$ cat src/rtl/regfile_mp.sv
// Multi-port register file: two combinational reads, two prioritised writes,
// optional write-to-read bypass and hardwired zero entry, swept clear on reset.
module regfile_mp #(
   parameter int DATA_W   = 32,
   parameter int ADDR_W   = 6,
   parameter int ZERO_REG = 0,
   parameter int BYPASS   = 1
) (
   input  logic              clk,
   input  logic              reset,
   input  logic              we0,
   input  logic [ADDR_W-1:0] wa0,
   input  logic [DATA_W-1:0] wd0,
   input  logic              we1,
   input  logic [ADDR_W-1:0] wa1,
   input  logic [DATA_W-1:0] wd1,
   input  logic [ADDR_W-1:0] ra0,
   output logic [DATA_W-1:0] rd0,
   input  logic [ADDR_W-1:0] ra1,
   output logic [DATA_W-1:0] rd1,
   output logic              ready
);

   localparam int DEPTH = 2 ** ADDR_W;
   localparam bit ZR    = (ZERO_REG != 0);
   localparam bit BP    = (BYPASS != 0);

   typedef enum logic {CLEAR, RUN} state_t;

   state_t              state, state_nx;
   logic [ADDR_W-1:0]   ptr, ptr_nx;
   logic                ready_nx;
   logic [DATA_W-1:0]   mem [DEPTH];
   logic                wr0, wr1;

   always_ff @(posedge clk) begin
      if (reset) begin
         state <= CLEAR;
         ptr   <= '0;
         ready <= 1'b0;
      end else begin
         state <= state_nx;
         ptr   <= ptr_nx;
         ready <= ready_nx;
      end
   end

   // ptr stops at the last entry once the sweep is done
   always_comb begin
      state_nx = state;
      ptr_nx   = ptr;
      ready_nx = ready;
      case (state)
         CLEAR: begin
            if (ptr == '1) begin
               state_nx = RUN;
               ready_nx = 1'b1;
            end else begin
               ptr_nx = ptr + 1'b1;
            end
         end
         RUN: ;
         default: state_nx = CLEAR;
      endcase
   end

   // Dropped zero-register writes neither commit nor bypass
   assign wr0 = (state == RUN) && we0 && !(ZR && wa0 == '0);
   assign wr1 = (state == RUN) && we1 && !(ZR && wa1 == '0);

   // Port 1 is written last so it wins on an address collision
   always_ff @(posedge clk) begin
      if (!reset) begin
         if (state == CLEAR) begin
            mem[ptr] <= '0;
         end else begin
            if (wr0) mem[wa0] <= wd0;
            if (wr1) mem[wa1] <= wd1;
         end
      end
   end

   function automatic logic [DATA_W-1:0] rd_sel(input logic [ADDR_W-1:0] ra);
      logic [DATA_W-1:0] r;
      if (!ready)
         r = '0;
      else if (ZR && ra == '0)
         r = '0;
      else if (BP && wr1 && wa1 == ra)
         r = wd1;
      else if (BP && wr0 && wa0 == ra)
         r = wd0;
      else
         r = mem[ra];
      return r;
   endfunction

   always_comb begin
      rd0 = rd_sel(ra0);
      rd1 = rd_sel(ra1);
   end

endmodule

$ cat config.mk
export PLATFORM = asap7
export DESIGN_NAME = regfile_mp
export DESIGN_NICKNAME = d
export VERILOG_FILES = /design/src/rtl/regfile_mp.sv
export SDC_FILE = /design/constraint.sdc
export NUM_CORES = 2
export LEC_CHECK = 0
export ABC_CLOCK_PERIOD_IN_PS = 620
export BUFFER_PORTS_ARGS = -buffer_cell BUFx4_ASAP7_75t_R
export CAP_MARGIN = 20
export CORE_MARGIN = 2
export CORE_UTILIZATION = 60
export CORNER = TC
export CTS_BUF_LIST = BUFx16f_ASAP7_75t_R
export CTS_CLUSTER_DIAMETER = 10
export CTS_CLUSTER_SIZE = 12
export DETAILED_ROUTE_END_ITERATION = 6
export PLACE_DENSITY = 0.79
export REMOVE_ABC_BUFFERS = 1
export SYNTH_ARGS = -nofsm -noshare
export SYNTH_HDL_FRONTEND = slang
export SYNTH_SLANG_ARGS = --single-unit
$ cat constraint.sdc
# times in ps, capacitances in fF
create_clock -name clk -period 620 [get_ports clk]
set_input_delay 124 -clock clk [delete_from_list [all_inputs] [get_ports clk]]
set_output_delay 124 -clock clk [all_outputs]
set_load 1 [all_outputs]
==> qor.yml <==
failed_checks: "negative setup slack"
yosysMostFrequentCell: "AO21x1"
synthFlopType: "DFFHQNx1"
diodes: 0
crit_arrival_ps: 534
tns_ps: -1096
clock_latency_ps: 129
finalSetupViolations: 63
required_ps: 496
max_cap_viol_count: 0
cts_tree: "done"
critPathMostFrequentCell: "BUFx12f"
num-nets-final: 19479
clock-root-buffer: "BUFx16f"
ant_nets: 0
drtPass1Iterations: 6
syn2layout_area_growth_pct: 7.08
finalHoldViolations: 0
cp_max_fo: 8
coreArea_um2: 3580
critPathMaxStageDelay_ps: 40
hp-class: "input port to flop"
cts_max_level: 4
yosys.area.top_type_share_pct: 27.8
maxSlewViolCount: 0
rows: 221
synthCells: 19585
grt_max_degree: 80
yosys-top-cells-count: "4353 x AO21x1, 2056 x DFFHQNx1, 2046 x AND2x2"
status: "complete, but fails checks"
drive_gt1_share_pct: 34.2
io_pins: 157
tightestPinTransition_ps: 284
nFillCells: 18422
p_total_mw: 9.96
place_hpwl_um: 57000
drtIter0Drc: 6195
totalWireLength_um: 85500
rsz0062_at_grt: "yes"
cts.clk_slew.worst_paths_ps: 12
overflow: 0
ys_ff_latch: 2056
worstRegToRegCells: 9
timing.fmax_mhz: 1520
fin_skew_ps: 16.4
power_per_cell_area_nw_per_um2: 4310
fin_crit_ps: 658
start_util_pct: 60.4
synth.distinct_cells: 43
min_path_cells: 2
cts_buffer_depth: 4
place_area_um2: 2170
gp_congestion: 0.703
relSlewSlack_pct: 11.1
die_x_um: 64.0
critPathSlowestCell: "AND4x1"
setup_slack_ps: -37.7
start_kind: "input port"
synthTopCellsByArea: "DFFHQNx1 28%, AO21x1 18%, OA211x2 11%"
yosys.area.top_type: "DFFHQNx1"
grt.total_usage_pct: 23.4
synth.avg_cell_area_um2: 0.110
post-place-ws_ps: -51.1
fin_area_um2: 2310
path_cells: "BUFx16f > BUFx12f > BUFx12f > BUFx12f > BUFx3 > BUFx4f > NAND2x1 > OA211x2 > OR4x1 > AND3x2 > OA21x2 > AND4x1 > OA21x2 > BUFx6f"
grt_first_pass_wirelength_um: 113000
viasPerCell: 9.98
clock-sinks: 2056
regArea_um2: 600
die_y_um: 64.0
synth_warnings: 1
num_vias: 200274
cts-buffers-inserted: 196
yosysSeqAreaShare_pct: 27.8
synthArstFlopShare_pct: 0
post-route-util_pct: 64.7
io_buffer_count: 156
syn_area_um2: 2160
cp-end-kind: "output pin"
grt_pass1_vias: 162310
die-area_um2: 4090
drcViolationCount: 0
p_leak_nw: 2530
period_share_pct: 106
multi_input_area_um2: 1360
critical_path_class: "input port to output pin"
wl_per_cell_um: 4.26
ir_drop_v: 0.00332
==> path summary, 6_finish.rpt <==
kind / from / endpoint / slack (ps)
max: ra1[0] / rd1[10] / -38
min: reset / ptr[5]$_SDFFE_PP0P_ / 26
max reg2reg: state$_SDFF_PP0_ / mem[54][2]$_DFFE_PP_ / 91
min reg2reg: mem[28][28]$_DFFE_PP_ / mem[28][28]$_DFFE_PP_ / 53
==> sequential cells by signal (all words and copies together) (netlist names) <==
signal,count
ready,1
ptr,6
mem,2048
state,1
==> kinds of logic (layout without fill, tap and decap cells) <==
logic type / Yosys count / count (layout) / synth area share, %
and+or+nand+nor: 7271 / 7273 / 29.6
buffers and inverters: 3106 / 2924 / 9.72
xor gates and xnor gates: 25 / 25 / 0.186
DFF: 2056 / 2056 / 27.8
AOI/OAI and AO/OA: 7127 / 7127 / 32.7
==> metrics by stage <==
step	cells	hold WS [ps]
floorplan	17469	51.4
global route	20070	20.3
detailed placement	19537	52.9
finish	20070	26.4
global placement	19537	52.6
CTS	19942	6.53
==> per-layer routing <==
metal	GRT usage, %	wire (um)
M4	15.5	21100
M6	1.17	895
M5	11.2	6760
M2	46.2	20300
M7	0.528	214
M3	42.4	36200
==> power breakdown <==
part	leakage, nW	switching, mW	internal (mW)
Combinational	1980	0.895	0.844
Sequential	439	0.145	4.19
Clock	104	1.68	2.21
==> cell usage in the layout (no fill, tap or decap), types with 208 or more instances in the layout <==
| cell | count |
|---|---|
| DFFHQNx1 | 2056 |
| OA211x2 | 2038 |
| BUFx12f | 233 |
| AOI21x1 | 268 |
| OA21x2 | 208 |
| BUFx3 | 791 |
| NOR2x1 | 2013 |
| AND2x2 | 2033 |
| BUFx6f | 447 |
| BUFx16f | 211 |
| INVx1 | 983 |
| AO21x1 | 4276 |
| NAND2x1 | 2017 |
| OR3x1 | 703 |
==> cell type report <==
class	count	share of cell area, %
Inverter	990	1.91
Multi-Input combinational cell	14425	58.6
Clock buffer	199	2.76
Tap cell	665	0.839
Timing Repair Buffer	1717	9.85
Clock inverter	17	0.0946
Timing Repair inverter	1	0.00631
Sequential cell	2056	25.9
==> timing repair <==
item                                    in CTS  in global routing
gates resized for setup                    632                303
pin swaps                                  204                254
endpoints found under the setup margin      64                 64
setup buffers                              131                 94
hold buffers                                 0                  0
gates cloned                                59                 49
==> worst max-delay path, delay by kind of cell <==
| family | cells | cell delay (ps) |
|---|---|---|
| and+or+nand+nor | 4 | 106 |
| buffers and inverters | 7 | 167 |
| AOI/OAI and AO/OA | 3 | 92 |
(Power assumes the default switching activity.)
